This run uses the IHP SG13G2 PDK with a modified .lib file. The gates' delay, capacitance and power values were changed, so the results differ from those of the original IHP SG13G2. The other PDK files (.lef, .gds, wire RC) are unchanged.

### config.mk
export PLATFORM = ihp-sg13g2
export DESIGN_NAME = logic_pod_ram_writer
export DESIGN_NICKNAME = d
export VERILOG_FILES = /design/src/rtl/logic_pod_ram_pkg.sv /design/src/rtl/logic_pod_ram_writer.sv
export SDC_FILE = /design/constraint.sdc
export NUM_CORES = 1
export LEC_CHECK = 0
export BUFFER_PORTS_ARGS = -buffer_cell sg13g2_buf_2
export CAP_MARGIN = 0
export CORE_MARGIN = 20
export CORE_UTILIZATION = 50
export CTS_BUF_LIST = sg13g2_buf_16
export DETAILED_ROUTE_END_ITERATION = 8
export GPL_ROUTABILITY_DRIVEN = 0
export LIB_FILES = /design/modified/sg13g2_stdcell_typ_1p20V_25C.lib
export PLACE_DENSITY = 0.82
export SYNTH_ARGS = -nofsm -noshare
export SYNTH_HDL_FRONTEND = slang
export SYNTH_SLANG_ARGS = --single-unit
### constraint.sdc
create_clock -name clk_ram -period 3.09 [get_ports clk_ram]
set_clock_uncertainty 0.2 [all_clocks]
set_input_delay 0.618 -clock clk_ram [delete_from_list [all_inputs] [get_ports clk_ram]]
set_output_delay 0.618 -clock clk_ram [all_outputs]
set_load 0.1 [all_outputs]
### src/rtl/logic_pod_ram_pkg.sv
// logic_pod_ram_pkg: shared FSM encoding and DDR write constants for the logic-pod RAM writer
package logic_pod_ram_pkg;
  typedef enum logic [2:0] {
    S_IDLE,
    S_FETCH,
    S_LOAD0,
    S_LOAD1,
    S_WDF0,
    S_WDF1,
    S_CMD
  } state_t;
  localparam logic [2:0] APP_CMD_WRITE = 3'b000;
  localparam int ADDR_VALID_BIT = 28;
  localparam int BURST_BEATS = 2;
endpackage

### src/rtl/logic_pod_ram_writer.sv
// logic_pod_ram_writer: round-robin drain of two pod addr/data FIFOs into two-beat DDR app write bursts
module logic_pod_ram_writer
  import logic_pod_ram_pkg::*;
(
  input  logic             clk_ram,
  input  logic             rst,
  input  logic [1:0]       addr_fifo_empty,
  output logic [1:0]       addr_fifo_rd_en,
  input  logic [1:0][28:0] addr_fifo_rd_data,
  output logic [1:0]       data_fifo_rd_en,
  input  logic [1:0][255:0] data_fifo_rd_data,
  input  logic [1:0][8:0]  data_fifo_rd_size,
  output logic             app_en,
  output logic [2:0]       app_cmd,
  output logic [28:0]      app_addr,
  input  logic             app_rdy,
  output logic             app_wdf_wren,
  output logic [255:0]     app_wdf_data,
  output logic [31:0]      app_wdf_mask,
  output logic             app_wdf_end,
  input  logic             app_wdf_rdy,
  output logic             idle,
  output logic             err_bad_cmd,
  output logic [31:0]      burst_count
);
  state_t state;
  logic sel, last_pod, discard;
  logic [27:0] addr_q;
  logic [255:0] d0, d1;
  logic [1:0] elig, sel_oh;
  logic next_sel;
  assign elig[0] = !addr_fifo_empty[0] && (data_fifo_rd_size[0] >= 9'd2);
  assign elig[1] = !addr_fifo_empty[1] && (data_fifo_rd_size[1] >= 9'd2);
  // on a tie serve the pod not served last; otherwise the single eligible pod
  assign next_sel = (elig == 2'b11) ? ~last_pod : ~elig[0];
  assign sel_oh = sel ? 2'b10 : 2'b01;
  always_ff @(posedge clk_ram) begin
    if (rst) begin
      state <= S_IDLE;
      sel <= 1'b0;
      last_pod <= 1'b1;
      discard <= 1'b0;
      addr_q <= '0;
      d0 <= '0;
      d1 <= '0;
      err_bad_cmd <= 1'b0;
      burst_count <= '0;
    end else begin
      case (state)
        S_IDLE: if (|elig) begin
          sel <= next_sel;
          state <= S_FETCH;
        end
        S_FETCH: state <= S_LOAD0;
        S_LOAD0: begin
          addr_q <= addr_fifo_rd_data[sel][27:0];
          d0 <= data_fifo_rd_data[sel];
          discard <= !addr_fifo_rd_data[sel][ADDR_VALID_BIT];
          if (!addr_fifo_rd_data[sel][ADDR_VALID_BIT]) err_bad_cmd <= 1'b1;
          state <= S_LOAD1;
        end
        S_LOAD1: begin
          d1 <= data_fifo_rd_data[sel];
          state <= discard ? S_IDLE : S_WDF0;
        end
        S_WDF0: if (app_wdf_rdy) state <= S_WDF1;
        S_WDF1: if (app_wdf_rdy) state <= S_CMD;
        S_CMD: if (app_rdy) begin
          burst_count <= burst_count + 32'd1;
          last_pod <= sel;
          state <= S_IDLE;
        end
        default: state <= S_IDLE;
      endcase
    end
  end
  // address pops once per burst, data pops twice so discarded bursts keep the FIFOs aligned
  assign addr_fifo_rd_en = (state == S_FETCH) ? sel_oh : 2'b00;
  assign data_fifo_rd_en = (state == S_FETCH || state == S_LOAD0) ? sel_oh : 2'b00;
  assign app_wdf_wren = (state == S_WDF0) || (state == S_WDF1);
  assign app_wdf_end = (state == S_WDF1);
  assign app_wdf_data = (state == S_WDF1) ? d1 : d0;
  assign app_wdf_mask = '0;
  assign app_en = (state == S_CMD);
  assign app_cmd = APP_CMD_WRITE;
  assign app_addr = {1'b0, addr_q};
  assign idle = (state == S_IDLE);
endmodule

### ihp-sg13g2_excerpts/config.mk
# From ihp-sg13g2/config.mk (excerpt)
# A value set with ?= is a default, which the design's own settings replace.
export DONT_USE_CELLS += \
sg13g2_lgcp_1 \
sg13g2_sighold \
sg13g2_slgcp_1 \
sg13g2_dfrbp_2
export IO_PLACER_V ?= Metal2
export IO_PLACER_H ?= Metal3
export CORE_MARGIN ?= 17.5
export PLACE_DENSITY ?= 0.65
export MIN_ROUTING_LAYER    ?= Metal2
export MAX_ROUTING_LAYER    ?= Metal5
### ihp-sg13g2_excerpts/tech.lef
# From ihp-sg13g2/lef/sg13g2_tech.lef (excerpt)
LAYER Metal2
  TYPE ROUTING ;
  DIRECTION VERTICAL ;
  PITCH 0.48 ;
  WIDTH 0.20 ;
END Metal2
LAYER Metal3
  TYPE ROUTING ;
  DIRECTION HORIZONTAL ;
  PITCH 0.42 ;
  WIDTH 0.20 ;
END Metal3
LAYER Metal4
  TYPE ROUTING ;
  DIRECTION VERTICAL ;
  PITCH 0.48 ;
  WIDTH 0.20 ;
END Metal4
LAYER Metal5
  TYPE ROUTING ;
  DIRECTION HORIZONTAL ;
  PITCH 0.42 ;
  WIDTH 0.20 ;
END Metal5
# From ihp-sg13g2/lef/sg13g2_stdcell.lef (excerpt)
SITE CoreSite
  CLASS CORE ;
  SIZE 0.48 BY 3.78 ;
END CoreSite
### ihp-sg13g2_excerpts/setRC.tcl
# From ihp-sg13g2/setRC.tcl (excerpt)
# kohm/um and pF/um, for estimates until the routed wires are extracted.
set_layer_rc -layer Metal2 -resistance 2.53519E-03 -capacitance 1.69121E-04
set_layer_rc -layer Metal3 -resistance 1.54329E-03 -capacitance 1.82832E-04
set_layer_rc -layer Metal4 -resistance 6.31424E-04 -capacitance 1.66454E-04
set_layer_rc -layer Metal5 -resistance 6.84051E-04 -capacitance 8.57431E-05
set_wire_rc -signal -resistance 2.07259E-03 -capacitance 1.73072E-04
set_wire_rc -clock -resistance 2.48603E-03 -capacitance 1.44812E-04
### ihp-sg13g2_excerpts/modified/cells.lib
/* modified .lib: these are not the original PDK's values */
/* An excerpt, not the whole library; the values are the modified ones that the flow read. Cells:
   for some kinds of gate, the type with the most total area after synthesis of run 1. Some cells of
   the worst setup path after synthesis of run 1 are included. Some of that path's arcs have their
   delay table, with only the index points near the path's slews and loads. Where several tables fit
   an arc's edges, the slowest sets its delay; tables that set no delay on this path are left out.
   Further tables are examples, with their first few index points only. Other cells, attributes and
   tables are omitted. */
/* /design/modified/sg13g2_stdcell_typ_1p20V_25C.lib (modified) */
library (sg13g2_stdcell_typ_1p20V_25C) {
  delay_model : table_lookup;
  capacitive_load_unit (1,pf);
  leakage_power_unit : "1pW";
  time_unit : "1ns";
  voltage_unit : "1V";
  input_threshold_pct_fall : 50;
  input_threshold_pct_rise : 50;
  nom_voltage : 1.2;
  output_threshold_pct_fall : 50;
  output_threshold_pct_rise : 50;
  slew_lower_threshold_pct_fall : 20;
  slew_lower_threshold_pct_rise : 20;
  slew_upper_threshold_pct_fall : 80;
  slew_upper_threshold_pct_rise : 80;
  power_lut_template (POWER_7x7ds1) {
    variable_1 : input_transition_time;
    variable_2 : total_output_net_capacitance;
  }
  lu_table_template (TIMING_DELAY_7x7ds1) {
    variable_1 : input_net_transition;
    variable_2 : total_output_net_capacitance;
  }
  power_lut_template (passive_POWER_7x1ds1) {
    variable_1 : input_transition_time;
  }
  cell (sg13g2_a21oi_1) {
    area : 9.072;
    cell_leakage_power : 143.096;
    pin (Y) {
      direction : "output";
      function : "!((A1*A2)+B1)";
      timing () {
        related_pin : "A1";
        timing_sense : negative_unate;
        timing_type : combinational;
        cell_rise (TIMING_DELAY_7x7ds1) {
          index_1 ("0.0186, 0.0966, 0.174");
          index_2 ("0.001, 0.0234");
          values ( \
            "0.0792782, 0.302008", \
            "0.122775, 0.356864", \
            "0.146585, 0.402984" \
          );
        }
      }
    }
    pin (A1) {
      direction : "input";
      capacitance : 0.0029235;
    }
    pin (A2) {
      direction : "input";
      capacitance : 0.00295801;
    }
    pin (B1) {
      direction : "input";
      capacitance : 0.00279194;
    }
  }
  cell (sg13g2_and2_1) {
    area : 9.072;
    cell_leakage_power : 178.893;
    pin (X) {
      direction : "output";
      function : "(A*B)";
      timing () {
        related_pin : "A";
        timing_sense : positive_unate;
        timing_type : combinational;
        cell_rise (TIMING_DELAY_7x7ds1) {
          index_1 ("0.0186, 0.0966, 0.174");
          index_2 ("0.001, 0.0234, 0.039");
          values ( \
            "0.0603307, 0.122925, 0.162694", \
            "0.0896234, 0.153103, 0.192804", \
            "0.108846, 0.173077, 0.212984" \
          );
        }
      }
    }
    pin (A) {
      direction : "input";
      capacitance : 0.00236458;
    }
    pin (B) {
      direction : "input";
      capacitance : 0.00235859;
    }
  }
  cell (sg13g2_buf_2) {
    area : 9.072;
    cell_leakage_power : 194.253;
    pin (X) {
      direction : "output";
      function : "A";
    }
    pin (A) {
      direction : "input";
      capacitance : 0.00337885;
    }
  }
  cell (sg13g2_buf_8) {
    area : 23.5872;
    pin (X) {
      direction : "output";
      function : "A";
      timing () {
        related_pin : "A";
        timing_sense : positive_unate;
        timing_type : combinational;
        cell_rise (TIMING_DELAY_7x7ds1) {
          index_1 ("0.0186, 0.0966");
          index_2 ("0.001, 0.1872");
          values ( \
            "0.0927449, 0.21366", \
            "0.155506, 0.278374" \
          );
        }
      }
    }
    pin (A) {
      direction : "input";
      capacitance : 0.0110499;
    }
  }
  cell (sg13g2_dfrbpq_1) {
    area : 48.9888;
    cell_leakage_power : 428.833;
    pin (Q) {
      direction : "output";
      function : "IQ";
      timing () {
        related_pin : "CLK";
        timing_sense : non_unate;
        timing_type : rising_edge;
        cell_rise (TIMING_DELAY_7x7ds1) {
          index_1 ("0.0186, 0.0966");
          index_2 ("0.001, 0.0234");
          values ( \
            "0.151623, 0.214909", \
            "0.188067, 0.251911" \
          );
        }
      }
    }
    pin (CLK) {
      direction : "input";
      capacitance : 0.00282507;
      internal_power () {
        rise_power (passive_POWER_7x1ds1) {
          index_1 ("0.0186, 0.0966, 0.174");
          values ( \
            "0.00729089, 0.00703593, 0.00705335" \
          );
        }
      }
    }
    pin (D) {
      direction : "input";
      capacitance : 0.00144801;
    }
    pin (RESET_B) {
      direction : "input";
      capacitance : 0.00518839;
    }
    ff (IQ,IQN) {
      clear : "RESET_B'";
      clocked_on : "CLK";
      next_state : "D";
    }
  }
  cell (sg13g2_inv_1) {
    area : 5.4432;
    cell_leakage_power : 64.8933;
    pin (Y) {
      direction : "output";
      function : "!(A)";
    }
    pin (A) {
      direction : "input";
      capacitance : 0.00384238;
    }
  }
  cell (sg13g2_inv_2) {
    area : 7.2576;
    pin (Y) {
      direction : "output";
      function : "!(A)";
      timing () {
        related_pin : "A";
        timing_sense : negative_unate;
        timing_type : combinational;
        cell_rise (TIMING_DELAY_7x7ds1) {
          index_1 ("0.0186, 0.0966, 0.174");
          index_2 ("0.001, 0.0468, 0.078");
          values ( \
            "0.0189547, 0.0893602, 0.135202", \
            "0.0356833, 0.134319, 0.181999", \
            "0.0438061, 0.169711, 0.223113" \
          );
        }
      }
    }
    pin (A) {
      direction : "input";
      capacitance : 0.00760434;
    }
  }
  cell (sg13g2_mux2_1) {
    area : 18.144;
    cell_leakage_power : 268.51;
    pin (X) {
      direction : "output";
      function : "(!S*A0)+(S*A1)";
      timing () {
        related_pin : "S";
        timing_sense : positive_unate;
        timing_type : combinational;
        when : "(!A0 * A1)";
        cell_rise (TIMING_DELAY_7x7ds1) {
          index_1 ("0.3294, 0.6408");
          index_2 ("0.039, 0.0648, 0.108, 0.18");
          values ( \
            "0.502359, 0.62762, 0.835955, 1.18283", \
            "0.596862, 0.722378, 0.930778, 1.27815" \
          );
        }
      }
      internal_power () {
        related_pin : "S";
        rise_power (POWER_7x7ds1) {
          index_1 ("0.0186, 0.0966, 0.174");
          index_2 ("0.001, 0.0234");
          values ( \
            "0.0108921, 0.0113488", \
            "0.0107825, 0.0112161", \
            "0.0107451, 0.0110937" \
          );
        }
      }
    }
    pin (A0) {
      direction : "input";
      capacitance : 0.00358691;
    }
    pin (A1) {
      direction : "input";
      capacitance : 0.00372115;
    }
    pin (S) {
      direction : "input";
      capacitance : 0.0065149;
    }
  }
  cell (sg13g2_nand2_1) {
    area : 7.2576;
    pin (Y) {
      direction : "output";
      function : "!(A*B)";
      timing () {
        related_pin : "B";
        timing_sense : negative_unate;
        timing_type : combinational;
        cell_fall (TIMING_DELAY_7x7ds1) {
          index_1 ("0.6408, 1.263");
          index_2 ("0.001, 0.0234, 0.039");
          values ( \
            "0.129565, 0.363297, 0.467361", \
            "0.168038, 0.494113, 0.630957" \
          );
        }
      }
    }
    pin (A) {
      direction : "input";
      capacitance : 0.00282821;
    }
    pin (B) {
      direction : "input";
      capacitance : 0.00291856;
    }
  }
  cell (sg13g2_nand3_1) {
    area : 9.072;
    cell_leakage_power : 111.597;
    pin (Y) {
      direction : "output";
      function : "!(A*B*C)";
    }
    pin (A) {
      direction : "input";
      capacitance : 0.00282217;
    }
    pin (B) {
      direction : "input";
      capacitance : 0.0029493;
    }
    pin (C) {
      direction : "input";
      capacitance : 0.00291959;
    }
  }
  cell (sg13g2_nor2_1) {
    area : 7.2576;
    cell_leakage_power : 99.5082;
    pin (Y) {
      direction : "output";
      function : "!(A+B)";
      internal_power () {
        related_pin : "B";
        rise_power (POWER_7x7ds1) {
          index_1 ("0.0186, 0.0966, 0.174");
          index_2 ("0.001, 0.0234, 0.039");
          values ( \
            "0.00272673, 0.00323673, 0.0032398", \
            "0.0026249, 0.00292754, 0.0029709", \
            "0.002813, 0.00290054, 0.00292378" \
          );
        }
      }
    }
    pin (A) {
      direction : "input";
      capacitance : 0.00407451;
    }
    pin (B) {
      direction : "input";
      capacitance : 0.00391154;
    }
  }
  cell (sg13g2_nor2b_1) {
    area : 9.072;
    pin (Y) {
      direction : "output";
      function : "!(A+!B_N)";
      timing () {
        related_pin : "B_N";
        timing_sense : positive_unate;
        timing_type : combinational;
        cell_rise (TIMING_DELAY_7x7ds1) {
          index_1 ("0.0186, 0.0966");
          index_2 ("0.0648, 0.108, 0.18");
          values ( \
            "0.604666, 0.945211, 1.51163", \
            "0.651536, 0.992043, 1.5597" \
          );
        }
      }
    }
    pin (A) {
      direction : "input";
      capacitance : 0.00391746;
    }
    pin (B_N) {
      direction : "input";
      capacitance : 0.00303635;
    }
  }
  cell (sg13g2_o21ai_1) {
    area : 9.072;
    cell_leakage_power : 134.238;
    pin (Y) {
      direction : "output";
      function : "!((A1+A2)*B1)";
      timing () {
        related_pin : "A1";
        timing_sense : negative_unate;
        timing_type : combinational;
        cell_rise (TIMING_DELAY_7x7ds1) {
          index_1 ("0.0186, 0.0966, 0.174");
          index_2 ("0.001, 0.0234, 0.039");
          values ( \
            "0.0909044, 0.304133, 0.450138", \
            "0.129674, 0.348204, 0.494594", \
            "0.154882, 0.38592, 0.532847" \
          );
        }
      }
    }
    pin (A1) {
      direction : "input";
      capacitance : 0.00296696;
    }
    pin (A2) {
      direction : "input";
      capacitance : 0.00293973;
    }
    pin (B1) {
      direction : "input";
      capacitance : 0.00282447;
    }
  }
  cell (sg13g2_or4_1) {
    area : 14.5152;
    cell_leakage_power : 162.583;
    pin (X) {
      direction : "output";
      function : "(A+B+C+D)";
      timing () {
        related_pin : "A";
        timing_sense : positive_unate;
        timing_type : combinational;
        cell_rise (TIMING_DELAY_7x7ds1) {
          index_1 ("0.0186, 0.0966, 0.174");
          index_2 ("0.001, 0.0234, 0.039");
          values ( \
            "0.077007, 0.156398, 0.206769", \
            "0.126118, 0.205335, 0.255723", \
            "0.160055, 0.240679, 0.290884" \
          );
        }
      }
    }
    pin (A) {
      direction : "input";
      capacitance : 0.00245846;
    }
    pin (B) {
      direction : "input";
      capacitance : 0.00237229;
    }
    pin (C) {
      direction : "input";
      capacitance : 0.00234117;
    }
    pin (D) {
      direction : "input";
      capacitance : 0.00226318;
    }
  }
  cell (sg13g2_tiehi) {
    area : 7.2576;
    cell_leakage_power : 37.743;
    pin (L_HI) {
      direction : "output";
      function : "1";
    }
  }
  cell (sg13g2_xor2_1) {
    area : 14.5152;
    cell_leakage_power : 253.199;
    pin (X) {
      direction : "output";
      function : "(A^B)";
      timing () {
        related_pin : "A";
        timing_sense : non_unate;
        timing_type : combinational;
        cell_rise (TIMING_DELAY_7x7ds1) {
          index_1 ("0.0186, 0.0966, 0.174");
          index_2 ("0.001, 0.0234");
          values ( \
            "0.071646, 0.232614", \
            "0.106554, 0.272996", \
            "0.127917, 0.306989" \
          );
        }
      }
    }
    pin (A) {
      direction : "input";
      capacitance : 0.00574527;
    }
    pin (B) {
      direction : "input";
      capacitance : 0.00513561;
    }
  }
}
# results with the modified .lib
The excerpt's cells in the synthesized netlist of run 1
{"lib_cell": "dfrbpq_1", "count": 579, "total_area_um2": 28364.5}
{"lib_cell": "mux2_1", "count": 543, "total_area_um2": 9852.2}
{"lib_cell": "nor2_1", "count": 1109, "total_area_um2": 8048.7}
{"lib_cell": "buf_2", "count": 138, "total_area_um2": 1251.9}
{"lib_cell": "xor2_1", "count": 22, "total_area_um2": 319.3}
{"lib_cell": "nand3_1", "count": 16, "total_area_um2": 145.2}
{"lib_cell": "nand2_1", "count": 17, "total_area_um2": 123.4}
{"lib_cell": "buf_8", "count": 4, "total_area_um2": 94.3}
{"lib_cell": "o21ai_1", "count": 8, "total_area_um2": 72.6}
{"lib_cell": "a21oi_1", "count": 7, "total_area_um2": 63.5}
{"lib_cell": "or4_1", "count": 4, "total_area_um2": 58.1}
{"lib_cell": "inv_1", "count": 9, "total_area_um2": 49.0}
{"lib_cell": "and2_1", "count": 5, "total_area_um2": 45.4}
{"lib_cell": "nor2b_1", "count": 5, "total_area_um2": 45.4}
{"lib_cell": "inv_2", "count": 1, "total_area_um2": 7.3}
{"lib_cell": "tiehi", "count": 1, "total_area_um2": 7.3}
{"lib_cell": "types not in the excerpt (17)", "count": 751, "total_area_um2": 6938.2}
{"lib_cell": "all cells", "count": 3219, "total_area_um2": 55486.1}

Cell delays on the worst setup path before layout of run 1
Ideal clock, no wire load.
{"block": "synth_path_start", "path_kind": "reg2out", "launch_clock_arrival_ns": 0.0000}
{"lib_cell": "dfrbpq_1", "pins": "CLK->Q", "edge_in_out": "rise->rise", "input_slew_ns": 0.0000, "load_pF": 0.0112, "cell_delay_ns": 0.1718}
{"lib_cell": "buf_8", "pins": "A->X", "edge_in_out": "rise->rise", "input_slew_ns": 0.0547, "load_pF": 0.0343, "cell_delay_ns": 0.1436}
{"lib_cell": "nor2b_1", "pins": "B_N->Y", "edge_in_out": "rise->rise", "input_slew_ns": 0.0531, "load_pF": 0.1060, "cell_delay_ns": 0.9506}
{"lib_cell": "nand2_1", "pins": "B->Y", "edge_in_out": "rise->fall", "input_slew_ns": 1.1945, "load_pF": 0.0033, "cell_delay_ns": 0.1966}
{"lib_cell": "buf_2", "pins": "A->X", "edge_in_out": "fall->fall", "input_slew_ns": 0.1694, "load_pF": 0.0212, "cell_delay_ns": 0.2461}
{"lib_cell": "inv_2", "pins": "A->Y", "edge_in_out": "fall->rise", "input_slew_ns": 0.0822, "load_pF": 0.0332, "cell_delay_ns": 0.0982}
{"lib_cell": "buf_2", "pins": "A->X", "edge_in_out": "rise->rise", "input_slew_ns": 0.0872, "load_pF": 0.1592, "cell_delay_ns": 0.5260}
{"lib_cell": "mux2_1", "pins": "S->X", "edge_in_out": "rise->rise", "input_slew_ns": 0.5498, "load_pF": 0.1000, "cell_delay_ns": 0.8645}
{"block": "synth_path_end", "t_arrival_ns": 3.1973, "t_required_ns": 2.2720, "slack_ns": -0.9253}

# results with the modified .lib
==> load_flow_metrics.sql, run 1 <==
INSERT INTO impl_metrics (metric_group, metric, value, unit) VALUES
('outcome', 'result_of_the_run', 'finished, violations left', ''),
('outcome', 'failed_checks', 'fanout limit, setup timing', ''),
('layout', 'drive_above_1_share', '28.5', '%'),
('power_and_ir_drop', 'worst_ir_drop_vdd', '16.1', 'mV'),
('placed_design', 'place_ws', '0.0323', 'ns'),
('power_and_ir_drop', 'total_power', '23.6', 'mW'),
('floorplanning', 'num_io_pins', '955', ''),
('detailed_routing', 'vias', '30000', ''),
('detailed_routing', 'postRouteWirelength', '172000', 'um'),
('synth', 'postSynthCellCount', '3219', ''),
('sta', 'grt_setup_unrepaired', 'true', ''),
('sta', 'fmax', '308', 'MHz'),
('detailed_routing', 'drc', '0', ''),
('floorplanning', 'core-area', '0.109', 'mm^2'),
('sta', 'timing_max_transition_violations_final', '0', ''),
('synth', 'ys.warnings.count', '1', ''),
('detailed_routing', 'drtIter0Drc', '2448', ''),
('grt', 'grt_pass1_wl', '236000', 'um'),
('grt', 'first_global_vias', '29400', ''),
('synth', 'netlist_area', '0.0555', 'mm^2'),
('setup_path', 'cell_by_cell_trace_of_the_critical_path', 'nor2b_2 -> nand2_2 -> buf_16 -> buf_16 -> buf_16 -> mux2_2 -> buf_8', ''),
('setup_path', 'cpMostUsedCell', 'sg13g2_buf_16', ''),
('grt', 'antenna_violations_before_repair', '0', ''),
('setup_path', 'cp_max_delay_cell', 'sg13g2_mux2_2', ''),
('layout', 'final_area', '0.0804', 'mm^2'),
('detailed_routing', 'wl_per_cell', '34.0', 'um'),
('floorplanning', 'fp.dieW', '373', 'um'),
('clock_tree', 'h_tree_depth', '4', ''),
('clock_tree', 'clock_latency', '0.68', 'ns'),
('clock_tree', 'cts_bufs_inserted', '90', ''),
('layout', 'layout_common_cells', 'sg13g2_nor2_1 (1109), sg13g2_buf_2 (721), sg13g2_tiehi (579)', ''),
('synth', 'synth.avg_cell_area', '17.2', 'um^2'),
('sta', 'final_hold_vios', '0', ''),
('detailed_routing', 'antenna_left', '0', ''),
('power_and_ir_drop', 'power_density_over_cell_area', '294', 'mW/mm^2'),
('floorplanning', 'initial_core_util', '50.7', '%'),
('layout', 'final.fill_count', '4162', ''),
('layout', 'layout.cells.non_filler', '5042', ''),
('clock_tree', 'clock_tree_from_tritoncts', 'done', ''),
('sta', 'period_needed', '3.25', 'ns'),
('grt', 'grt_use_total', '14.8', '%'),
('synth', 'ys_seq_elements', '579', ''),
('grt', 'globalRouteOverflowTotal', '0', ''),
('clock_tree', 'path_clk_slew', '0.04', 'ns'),
('placed_design', 'detailedPlacementHpwl', '124000', 'um'),
('floorplanning', 'row_count', '87', ''),
('setup_path', 'worst-r2r-setup-slack', '0.24', 'ns'),
('run', 'maxCapViolCount', '0', ''),
('placed_design', 'dp_cells', '4915', ''),
('setup_path', 'crit_required', '2.27', 'ns'),
('sta', 'slew_headroom', '74.4', '%'),
('floorplanning', 'tapcell.inserted', '0', ''),
('floorplanning', 'die_height', '373', 'um'),
('layout', 'flow.area_growth_from_synthesis', '44.8', '%'),
('setup_path', 'startpoint_type', 'register', ''),
('clock_tree', 'cts-root-buf', 'sg13g2_buf_16', ''),
('clock_tree', 'ctsLongestPathBuffers', '3', ''),
('synth', 'ys_seq_area_share', '51.1', '%'),
('detailed_routing', 'detail_route.first_pass.iterations', '5', ''),
('sta', 'layout_worst_path_cycle_share', '105', '%'),
('setup_path', 'crit_fanout', '8', ''),
('detailed_routing', 'routed_via_density', '5.94', ''),
('layout', 'insertedDiodeCount', '0', ''),
('setup_path', 'critical_path_start_end_classification', 'reg -> out', ''),
('grt', 'largest_net_degree_at_the_start_of_global_routing', '17', ''),
('setup_path', 'critPathCaptureType', 'output pin', ''),
('sta', 'drv_fanout', '1', ''),
('floorplanning', 'design.die.area', '0.139', 'mm^2'),
('placed_design', 'dpl_cell_area', '0.0704', 'mm^2'),
('setup_path', 'cpPeakStageDelay', '0.30', 'ns'),
('clock_tree', 'clock_sink_count', '579', ''),
('sta', 'worst-slew-pin-transition', '0.641', 'ns'),
('sta', 'setup_slack', '-0.160', 'ns'),
('layout', 'final_common_cell', 'sg13g2_nor2_1', ''),
('placed_design', 'port-buffer-count', '916', ''),
('layout', 'finalNetCount', '5630', ''),
('synth', 'ys_types', '33', ''),
('sta', 'finalSetupViolations', '224', ''),
('power_and_ir_drop', 'cellLeakagePower', '2170', 'nW'),
('setup_path', 'arrival', '2.43', 'ns'),
('sta', 'post_route_worst_hold_slack', '0.145', 'ns'),
('worst_hold_path', 'timing.hold.worst.class', 'reg -> reg', '');
per-stage QoR:
stage / util (%) / TNS [ns]
after floorplan: - / -0.976
after global placement: 64.3 / 0
after detailed placement: 64.3 / 0
after CTS: 72.7 / -50.62
after global routing: 73.5 / -72.86
final: 73.5 / -20.02
cell usage after synthesis (all sizes together):
master | number | area, um^2
nor2 | 1113 | 8090
dfrbpq | 579 | 28400
nor3 | 552 | 5020
mux2 | 543 | 9850
buf | 298 | 2750
xor2 | 22 | 319
nand2 | 17 | 123
nand3 | 16 | 145
inv | 10 | 56.2
nand4 | 10 | 109
nor4 | 8 | 120
o21ai | 8 | 72.6
a21oi | 7 | 63.5
xnor2 | 6 | 87.1
and2 | 5 | 45.4
nor2b | 5 | 45.4
nand2b | 4 | 36.3
or4 | 4 | 58.1
nand3b | 3 | 38.1
and3 | 2 | 25.4
or2 | 2 | 18.1
a21o | 1 | 12.7
a22oi | 1 | 10.8
and4 | 1 | 14.5
tiehi | 1 | 7.26
tielo | 1 | 7.26
area by class of cell:
class / count / area [um^2] / area share [%]
flip-flops and latches: 579 / 28400 / 35.3
multi-input cells: 2330 / 24800 / 30.8
inverters: 10 / 83.5 / 0.104
clock inverters: 1 / 10.9 / 0.0135
repair buffers: 1410 / 18300 / 22.7
tie cells: 615 / 4460 / 5.55
clock buffers: 97 / 4400 / 5.47
metal layers:
metal   wire length [um]  track usage [%]  part of all wire, %
Metal2             88800             37.5                   52
Metal3             70900             22.5                   41
Metal4             11700            0.824                  6.8
Metal5               177                0                 0.10
state kept, by name (all words and copies together) (netlist names):
name         flops
d0             256
sel              1
discard          1
addr_q          28
last_pod         1
err_bad_cmd      1
burst_count     32
d1             256
state            3
what timing repair did:
| action | in CTS | in global routing |
|---|---|---|
| endpoints found under the hold margin | 3 | 0 |
| gates cloned | 0 | 0 |
| setup buffers | 6 | 21 |
| hold buffers | 2 | 0 |
| endpoints found under the setup margin | 258 | 259 |
| gates resized for setup | 594 | 56 |
| pin swaps | 1 | 0 |
worst max-delay path: cells and delay by family (launching register included):
| family | cells | cell delay (ns) |
|---|---|---|
| buffers and inverters | 4 | 0.90 |
| and+or+nand+nor | 2 | 0.34 |
| muxes | 1 | 0.30 |
| DFF | 1 | 0.19 |
where the power goes:
| part | internal (mW) | switching, mW | total [mW] |
|---|---|---|---|
| logic | 3.14 | 4.50 | 7.65 |
| clock network | 5.49 | 2.63 | 8.12 |
| registers | 7.43 | 0.402 | 7.83 |
| total | 16.1 | 7.53 | 23.6 |
cells by family after synthesis:
logic type | after synthesis | share of synthesized area (%)
AND/OR/NAND/NOR | 1742 | 25.0
buffers and inverters | 308 | 5.05
other | 2 | 0.0262
AO/OA/AOI/OAI | 17 | 0.288
multiplexers | 543 | 17.8
flip-flops | 579 | 51.1
XOR/XNOR | 28 | 0.732
worst paths after layout:
kind                                               start                       end  depth (start not counted)
worst min register to register  err_bad_cmd$_SDFFE_PP0P_  err_bad_cmd$_SDFFE_PP0P_                          2
worst min-delay path            err_bad_cmd$_SDFFE_PP0P_  err_bad_cmd$_SDFFE_PP0P_                          2
worst max register to register     state[2]$_SDFFE_PP0P_       d0[75]$_SDFFE_PP0P_                          9
worst max-delay path               state[2]$_SDFFE_PP0P_         app_wdf_data[119]                          7
Note: power is estimated with default switching activity, not from simulation.
==> inputs of run 2 (changes only) <==
- SETUP_SLACK_MARGIN: default -> 0.5
# results with the modified .lib
==> run 2 against run 1 <==
  * The run still ends with fanout limit, setup timing unresolved
  * Flip-flop and latch count is the same
  * Largest cell class unchanged
  * Register-to-register slack gained 0.07 ns
  * Wire length grew 1.8%
  * Highest routed layer unchanged
  * Critical path type unchanged
  * Maximum frequency shrank 0.69%
==> load_flow_metrics.sql, run 2 (same netlist as run 1, synthesis figures left out) <==
INSERT INTO impl_metrics (metric_group, metric, value, unit) VALUES
('grt', 'antenna_violations_before_repair', '0', ''),
('detailed_routing', 'antenna_left', '0', ''),
('grt', 'grt.metal4_usage', '1.09', '%'),
('placed_design', 'detailedPlacementHpwl', '122000', 'um'),
('grt', 'peak_usage_layer_in_the_global_routing_report', 'Metal2', ''),
('sta', 'finalSetupViolations', '236', ''),
('grt', 'grt_use_total', '14.8', '%'),
('clock_tree', 'path_clk_slew', '0.05', 'ns'),
('detailed_routing', 'detail_route.first_pass.iterations', '5', ''),
('placed_design', 'port-buffer-count', '916', ''),
('grt', 'globalRouteOverflowTotal', '0', ''),
('detailed_routing', 'wl_per_cell', '34.6', 'um'),
('detailed_routing', 'routed_via_density', '6.01', ''),
('layout', 'reg_top3', 'd0 x256, d1 x256, burst_count x32', ''),
('grt', 'use_metal2', '37.9', '%'),
('setup_path', 'critPathCaptureType', 'output pin', ''),
('layout', 'layout.core_utilization', '74.1', '%'),
('floorplanning', 'tapcell.inserted', '0', ''),
('floorplanning', 'die_height', '373', 'um'),
('setup_path', 'crit_required', '2.27', 'ns'),
('power_and_ir_drop', 'worst_ir_drop_vdd', '10.5', 'mV'),
('grt', 'first_global_vias', '29400', ''),
('sta', 'fmax', '306', 'MHz'),
('power_and_ir_drop', 'total_power', '23.8', 'mW'),
('clock_tree', 'h_tree_depth', '4', ''),
('run', 'maxCapViolCount', '0', ''),
('floorplanning', 'initial_core_util', '50.7', '%'),
('sta', 'final_hold_vios', '0', ''),
('detailed_routing', 'vias', '30300', ''),
('clock_tree', 'cts-root-buf', 'sg13g2_buf_16', ''),
('detailed_routing', 'drc', '0', ''),
('setup_path', 'arrival', '2.46', 'ns'),
('setup_path', 'rr_worst_depth', '12', ''),
('clock_tree', 'clock_tree_from_tritoncts', 'done', ''),
('setup_path', 'regToRegEndpoint', 'burst_count[15]$_SDFFE_PP0P_', ''),
('clock_tree', 'clock_latency', '0.67', 'ns'),
('worst_hold_path', 'worst_hold_path.num_cells', '4', ''),
('worst_hold_path', 'timing.hold.worst.class', 'in -> reg', ''),
('grt', 'grt_pass1_wl', '236000', 'um'),
('sta', 'worst-slew-pin-transition', '0.515', 'ns'),
('setup_path', 'cp-startpoint', 'state[2]$_SDFFE_PP0P_', ''),
('floorplanning', 'row_count', '87', ''),
('sta', 'timing_max_transition_violations_final', '0', ''),
('layout', 'finalNetCount', '5637', ''),
('sta', 'drv_fanout', '1', ''),
('clock_tree', 'clock_sink_count', '579', ''),
('setup_path', 'regToRegStartpoint', 'state[2]$_SDFFE_PP0P_', ''),
('power_and_ir_drop', 'power_density_over_cell_area', '293', 'mW/mm^2'),
('setup_path', 'worst-r2r-setup-slack', '0.31', 'ns'),
('floorplanning', 'design.die.area', '0.139', 'mm^2'),
('layout', 'insertedDiodeCount', '0', ''),
('power_and_ir_drop', 'cellLeakagePower', '2170', 'nW'),
('setup_path', 'startpoint_type', 'register', ''),
('grt', 'groute.layer.metal3.usage', '21.5', '%'),
('sta', 'setup_slack', '-0.183', 'ns'),
('outcome', 'result_of_the_run', 'finished, violations left', ''),
('worst_hold_path', 'hold_path.startpoint', 'app_wdf_rdy', ''),
('clock_tree', 'ctsLongestPathBuffers', '3', ''),
('layout', 'flow.area_growth_from_synthesis', '46.1', '%'),
('layout', 'drive_above_1_share', '30.5', '%'),
('floorplanning', 'core-area', '0.109', 'mm^2'),
('sta', 'period_needed', '3.27', 'ns'),
('sta', 'slew_headroom', '79.5', '%'),
('clock_tree', 'cts_bufs_inserted', '90', ''),
('detailed_routing', 'drtIter0Drc', '2496', ''),
('setup_path', 'critical_path_start_end_classification', 'reg -> out', ''),
('layout', 'layout_common_cells', 'sg13g2_nor2_1 (1107), sg13g2_buf_2 (763), sg13g2_tiehi (579)', ''),
('sta', 'grt_setup_unrepaired', 'true', ''),
('setup_path', 'crit_fanout', '8', ''),
('outcome', 'failed_checks', 'fanout limit, setup timing', ''),
('floorplanning', 'num_io_pins', '955', ''),
('placed_design', 'place_ws', '0.104', 'ns'),
('detailed_routing', 'postRouteWirelength', '175000', 'um'),
('grt', 'largest_net_degree_at_the_start_of_global_routing', '17', ''),
('floorplanning', 'fp.dieW', '373', 'um'),
('setup_path', 'endpoint', 'app_wdf_data[214]', ''),
('sta', 'layout_worst_path_cycle_share', '106', '%'),
('layout', 'final_common_cell', 'sg13g2_nor2_1', '');
run 2: cell count changes in the layout (fill, tap and decap cells not counted), sizes merged:
| cell | previous run | this run |
|---|---|---|
| buf | 1505 | 1514 |
| dlygate4sd3 | 2 | 0 |
run 2: critical path: stages (launching register included):
cell and delay [ns]:
sg13g2_dfrbpq_2 0.19, sg13g2_nor2b_2 0.16, sg13g2_nand2_2 0.19, sg13g2_buf_16 0.24
sg13g2_buf_4 0.24, sg13g2_buf_8 0.22, sg13g2_mux2_2 0.31, sg13g2_buf_8 0.23
run 2: stage by stage:
stage                     hold slack [ns]  TNS, ns  instances  instance area (um^2)
after global routing               0.0758   -66.42       5049                 81000
after detailed placement            0.154        0       4919                 70200
after floorplan                     0.119        0       3832                 60700
after CTS                          0.0203   -34.50       5036                 79700
after global placement              0.133        0       4913                 70200
final                               0.124   -19.51       5049                 81000
run 2: worst min-delay path by stage:
stage / slack [ns] / end
2_1_floorplan: 0.12 / discard$_SDFFE_PP0P_
3_3_place_gp: 0.13 / err_bad_cmd$_SDFFE_PP0P_
3_5_place_dp: 0.15 / err_bad_cmd$_SDFFE_PP0P_
4_1_cts: 0.02 / state[0]$_SDFFE_PP0P_
5_1_grt: 0.08 / burst_count[1]$_SDFFE_PP0P_
6_report: 0.12 / state[0]$_SDFFE_PP0P_
run 2: report_power, final:
group	internal (mW)	switching (mW)
sequential	7.43	0.399
combinational	3.26	4.55
clock	5.49	2.63
total	16.2	7.59
run 2: timing repair:
action	in CTS	in global routing
hold endpoints to repair	0	0
pin swaps	8	10
setup buffers	19	13
resized for setup	664	162
setup endpoints to repair	351	538
hold buffers	0	0
run 2: layer usage:
| layer | wire [um] | vias to the layer above | share of wire (%) |
|---|---|---|---|
| Metal5 | 778 | - | 0.45 |
| Metal4 | 13600 | 31 | 7.8 |
| Metal3 | 69500 | 1642 | 40 |
| Metal2 | 90700 | 14400 | 52 |
| Metal1 | - | 14300 | - |
run 2: area by class of cell:
cell class                      count  area (um^2)
Fill cell                        4108        28400
Multi-Input combinational cell   2330        24800
Clock buffer                       97         4400
Clock inverter                      1         10.9
Inverter                           10         85.3
Timing Repair Buffer             1417        18900
Sequential cell                   579        28400
Tie cell                          615         4460
==> inputs of run 3 (changes only) <==
--- a/config.mk
+++ b/config.mk
@@ -6,4 +6,5 @@
 export NUM_CORES = 1
 export LEC_CHECK = 0
+export ABC_AREA = 1
 export BUFFER_PORTS_ARGS = -buffer_cell sg13g2_buf_2
 export CAP_MARGIN = 0
==> constraint.sdc (replaced) <==
create_clock -name clk_ram -period 3.09 [get_ports clk_ram]
set_clock_uncertainty 0.2 [all_clocks]
set_input_delay 0.309 -clock clk_ram [delete_from_list [all_inputs] [get_ports clk_ram]]
set_output_delay 0.309 -clock clk_ram [all_outputs]
set_load 0.1 [all_outputs]
# results with the modified .lib
==> run 3 against run 2 <==
  * The run ends with fanout limit unresolved
  * First-iteration DRC count increased to 2.6 times the previous value
  * Via count rose by 40%
  * Worst setup slack gained 0.20 ns
  * Count of clock-buffer cells in the layout unchanged
  * Register-to-register slack got worse by 0.16 ns
  * Sequential power shrank 0.5%
  * Global-route usage increased by 6.2 points
  * Area after synthesis fell by 0.41%
  * Total power fell by 0.39%
  * Flip-flop and latch count unchanged
  * Combinational power down 4.4%
  * Worst hold slack got worse by 0.088 ns
  * Critical path type unchanged
==> load_flow_metrics.sql, run 3 <==
INSERT INTO impl_metrics (metric_group, metric, value, unit) VALUES
('layout', 'reg_top3', 'd0 x256, d1 x256, burst_count x32', ''),
('placed_design', 'port-buffer-count', '916', ''),
('layout', 'layout.core_utilization', '82.7', '%'),
('setup_path', 'critPathCaptureType', 'output pin', ''),
('grt', 'largest_net_degree_at_the_start_of_global_routing', '17', ''),
('synth', 'ys.warnings.count', '1', ''),
('clock_tree', 'cts-root-buf', 'sg13g2_buf_16', ''),
('synth', 'yosys.cell_count.top_type', 'sg13g2_o21ai_1', ''),
('outcome', 'result_of_the_run', 'finished, violations left', ''),
('detailed_routing', 'metal4RoutedLength', '60300', 'um'),
('power_and_ir_drop', 'cellLeakagePower', '2150', 'nW'),
('clock_tree', 'path_clk_slew', '0.04', 'ns'),
('setup_path', 'regToRegStartpoint', 'state[2]$_SDFFE_PP0P_', ''),
('layout', 'final_common_cell', 'sg13g2_o21ai_1', ''),
('power_and_ir_drop', 'power_density_over_cell_area', '262', 'mW/mm^2'),
('synth', 'ys_seq_elements', '579', ''),
('detailed_routing', 'detail_route.first_pass.iterations', '6', ''),
('floorplanning', 'core-area', '0.109', 'mm^2'),
('layout', 'finalNetCount', '6488', ''),
('synth', 'synthFlopType', 'sg13g2_dfrbpq_1', ''),
('floorplanning', 'num_io_pins', '955', ''),
('run', 'maxCapViolCount', '0', ''),
('sta', 'timing_max_transition_violations_final', '0', ''),
('clock_tree', 'clock_sink_count', '579', ''),
('synth', 'ys_top_cells_by_count', 'sg13g2_o21ai_1 (802), sg13g2_dfrbpq_1 (579), sg13g2_a21oi_1 (577)', ''),
('detailed_routing', 'metal2Wirelength', '111000', 'um'),
('synth', 'netlist_area', '0.0553', 'mm^2'),
('sta', 'period_needed', '3.07', 'ns'),
('clock_tree', 'cts_bufs_inserted', '90', ''),
('detailed_routing', 'metal3WireLength', '90900', 'um'),
('sta', 'worst-slew-pin-transition', '0.633', 'ns'),
('floorplanning', 'design.die.area', '0.139', 'mm^2'),
('setup_path', 'critical_path_start_end_classification', 'reg -> out', ''),
('synth', 'ys_types', '29', ''),
('floorplanning', 'fp.dieW', '372', 'um'),
('layout', 'multiInputGateArea', '0.0217', 'mm^2'),
('floorplanning', 'die_height', '372', 'um'),
('layout', 'register_area', '0.0284', 'mm^2'),
('floorplanning', 'row_count', '87', ''),
('clock_tree', 'clock_latency', '0.68', 'ns'),
('floorplanning', 'initial_core_util', '50.6', '%'),
('sta', 'grt_setup_unrepaired', 'true', ''),
('setup_path', 'crit_fanout', '7', ''),
('layout', 'final_area', '0.0903', 'mm^2'),
('detailed_routing', 'postRouteWirelength', '265000', 'um'),
('synth', 'synth_top_cell_area_share', '51.3', '%'),
('sta', 'layout_worst_path_cycle_share', '99.4', '%'),
('detailed_routing', 'top_signal_layer_used', 'Metal5', ''),
('grt', 'globalRouteOverflowTotal', '0', ''),
('layout', 'drive_above_1_share', '27.0', '%'),
('clock_tree', 'ctsLongestPathBuffers', '3', ''),
('detailed_routing', 'drc', '0', ''),
('worst_hold_path', 'timing.hold.worst.class', 'in -> reg', ''),
('synth', 'ys_seq_area_share', '51.3', '%'),
('sta', 'finalSetupViolations', '0', ''),
('layout', 'layout_common_cells', 'sg13g2_o21ai_1 (802), sg13g2_buf_2 (749), sg13g2_tiehi (579)', ''),
('floorplanning', 'tapcell.inserted', '0', ''),
('sta', 'post_route_worst_hold_slack', '0.0365', 'ns'),
('detailed_routing', 'drtIter0Drc', '6464', ''),
('clock_tree', 'h_tree_depth', '4', ''),
('detailed_routing', 'routed_via_density', '7.22', ''),
('synth', 'postSynthCellCount', '3525', ''),
('sta', 'final_hold_vios', '0', ''),
('placed_design', 'detailedPlacementHpwl', '123000', 'um'),
('layout', 'final.fill_count', '2690', ''),
('detailed_routing', 'wl_per_cell', '44.8', 'um'),
('synth', 'synth.avg_cell_area', '15.7', 'um^2'),
('detailed_routing', 'vias', '42600', ''),
('setup_path', 'worst-r2r-setup-slack', '0.15', 'ns'),
('power_and_ir_drop', 'worst_ir_drop_vdd', '6.36', 'mV'),
('detailed_routing', 'antenna_left', '0', ''),
('synth', 'post-synth-top-area-cell', 'sg13g2_dfrbpq_1', ''),
('sta', 'fmax', '326', 'MHz'),
('layout', 'layout.cells.non_filler', '5902', ''),
('sta', 'drv_fanout', '1', ''),
('grt', 'grt_use_total', '21.0', '%'),
('setup_path', 'cp-startpoint', 'state[2]$_SDFFE_PP0P_', ''),
('placed_design', 'dp_cells', '5241', ''),
('setup_path', 'crit_required', '2.58', 'ns'),
('grt', 'grt_pass1_wl', '324000', 'um'),
('setup_path', 'startpoint_type', 'register', ''),
('grt', 'first_global_vias', '36600', ''),
('clock_tree', 'clock_tree_from_tritoncts', 'done', ''),
('layout', 'flow.area_growth_from_synthesis', '63.5', '%'),
('sta', 'slew_headroom', '74.8', '%'),
('grt', 'antenna_violations_before_repair', '2', ''),
('placed_design', 'dpl_cell_area', '0.0698', 'mm^2'),
('synth', 'synth_area_leaders', 'sg13g2_dfrbpq_1 (51%), sg13g2_o21ai_1 (13%), sg13g2_a21oi_1 (9.5%), sg13g2_mux2_1 (8.4%), sg13g2_inv_1 (5.4%)', ''),
('setup_path', 'arrival', '2.56', 'ns'),
('worst_hold_path', 'hold_path.startpoint', 'addr_fifo_rd_data[19]', ''),
('outcome', 'failed_checks', 'fanout limit', '');
## run 3: metrics by stage
step / power, mW / setup TNS [ns] / setup WS, ns
5_1_grt: 24.0 / -10.50 / -0.133
3_3_place_gp: 12.6 / 0 / 0.167
6_report: 23.7 / 0 / 0.0191
2_1_floorplan: 11.2 / 0 / 0.357
3_5_place_dp: 12.6 / -0.255 / -0.0462
4_1_cts: 22.1 / 0 / 0.0417
## run 3: layout make-up
type / instances / share of cell area (%)
Clock buffer: 97 / 4.87
Clock inverter: 1 / 0.0121
Inverter: 551 / 3.36
Timing Repair Buffer: 1985 / 31.4
Antenna cell: 2 / 0.0121
Multi-Input combinational cell: 2072 / 24.0
Sequential cell: 579 / 31.4
Tie cell: 615 / 4.94
## run 3: layer usage
layer	vias up	GRT usage [%]
Metal5	-	0.116
Metal4	260	7.88
Metal3	5980	25.9
Metal2	20100	53.8
Metal1	16300	-
## run 3: worst max-delay path: stages (launching register included)
cell,delay [ns]
sg13g2_dfrbpq_2,0.21
sg13g2_inv_4,0.04
sg13g2_nor2_2,0.13
sg13g2_nand2_2,0.21
sg13g2_buf_16,0.24
sg13g2_buf_16,0.17
sg13g2_buf_2,0.24
sg13g2_mux2_2,0.38
sg13g2_buf_8,0.25
## run 3: cells by family after synthesis
kind of cell	after synthesis	synth area share [%]
multiplexers	256	8.41
buffers and inverters	872	10.5
other	2	0.0263
AND/OR/NAND/NOR	436	7.06
flip-flops	579	51.3
AO/OA/AOI/OAI	1380	22.7
## run 3: where the power goes
group | total [mW] | switching [mW] | internal [mW]
registers | 7.79 | 0.455 | 7.34
clock network | 8.41 | 2.91 | 5.50
logic | 7.47 | 4.36 | 3.11
total | 23.7 | 7.73 | 15.9
## run 3: final timing paths
check	cells after the start	endpoint
setup / recovery	8	app_wdf_data[206]
hold / removal	3	addr_q[19]$_SDFFE_PP0P_
setup reg to reg	11	d1[109]$_SDFFE_PP0P_
hold reg to reg	2	d1[90]$_SDFFE_PP0P_
## run 3: repair_timing
item | CTS | global route
hold buffers | 518 | 2
setup buffers | 17 | 32
pin swaps | 2 | 13
hold endpoints to repair | 485 | 2
gates resized for setup | 680 | 352
endpoints found under the setup margin | 318 | 724
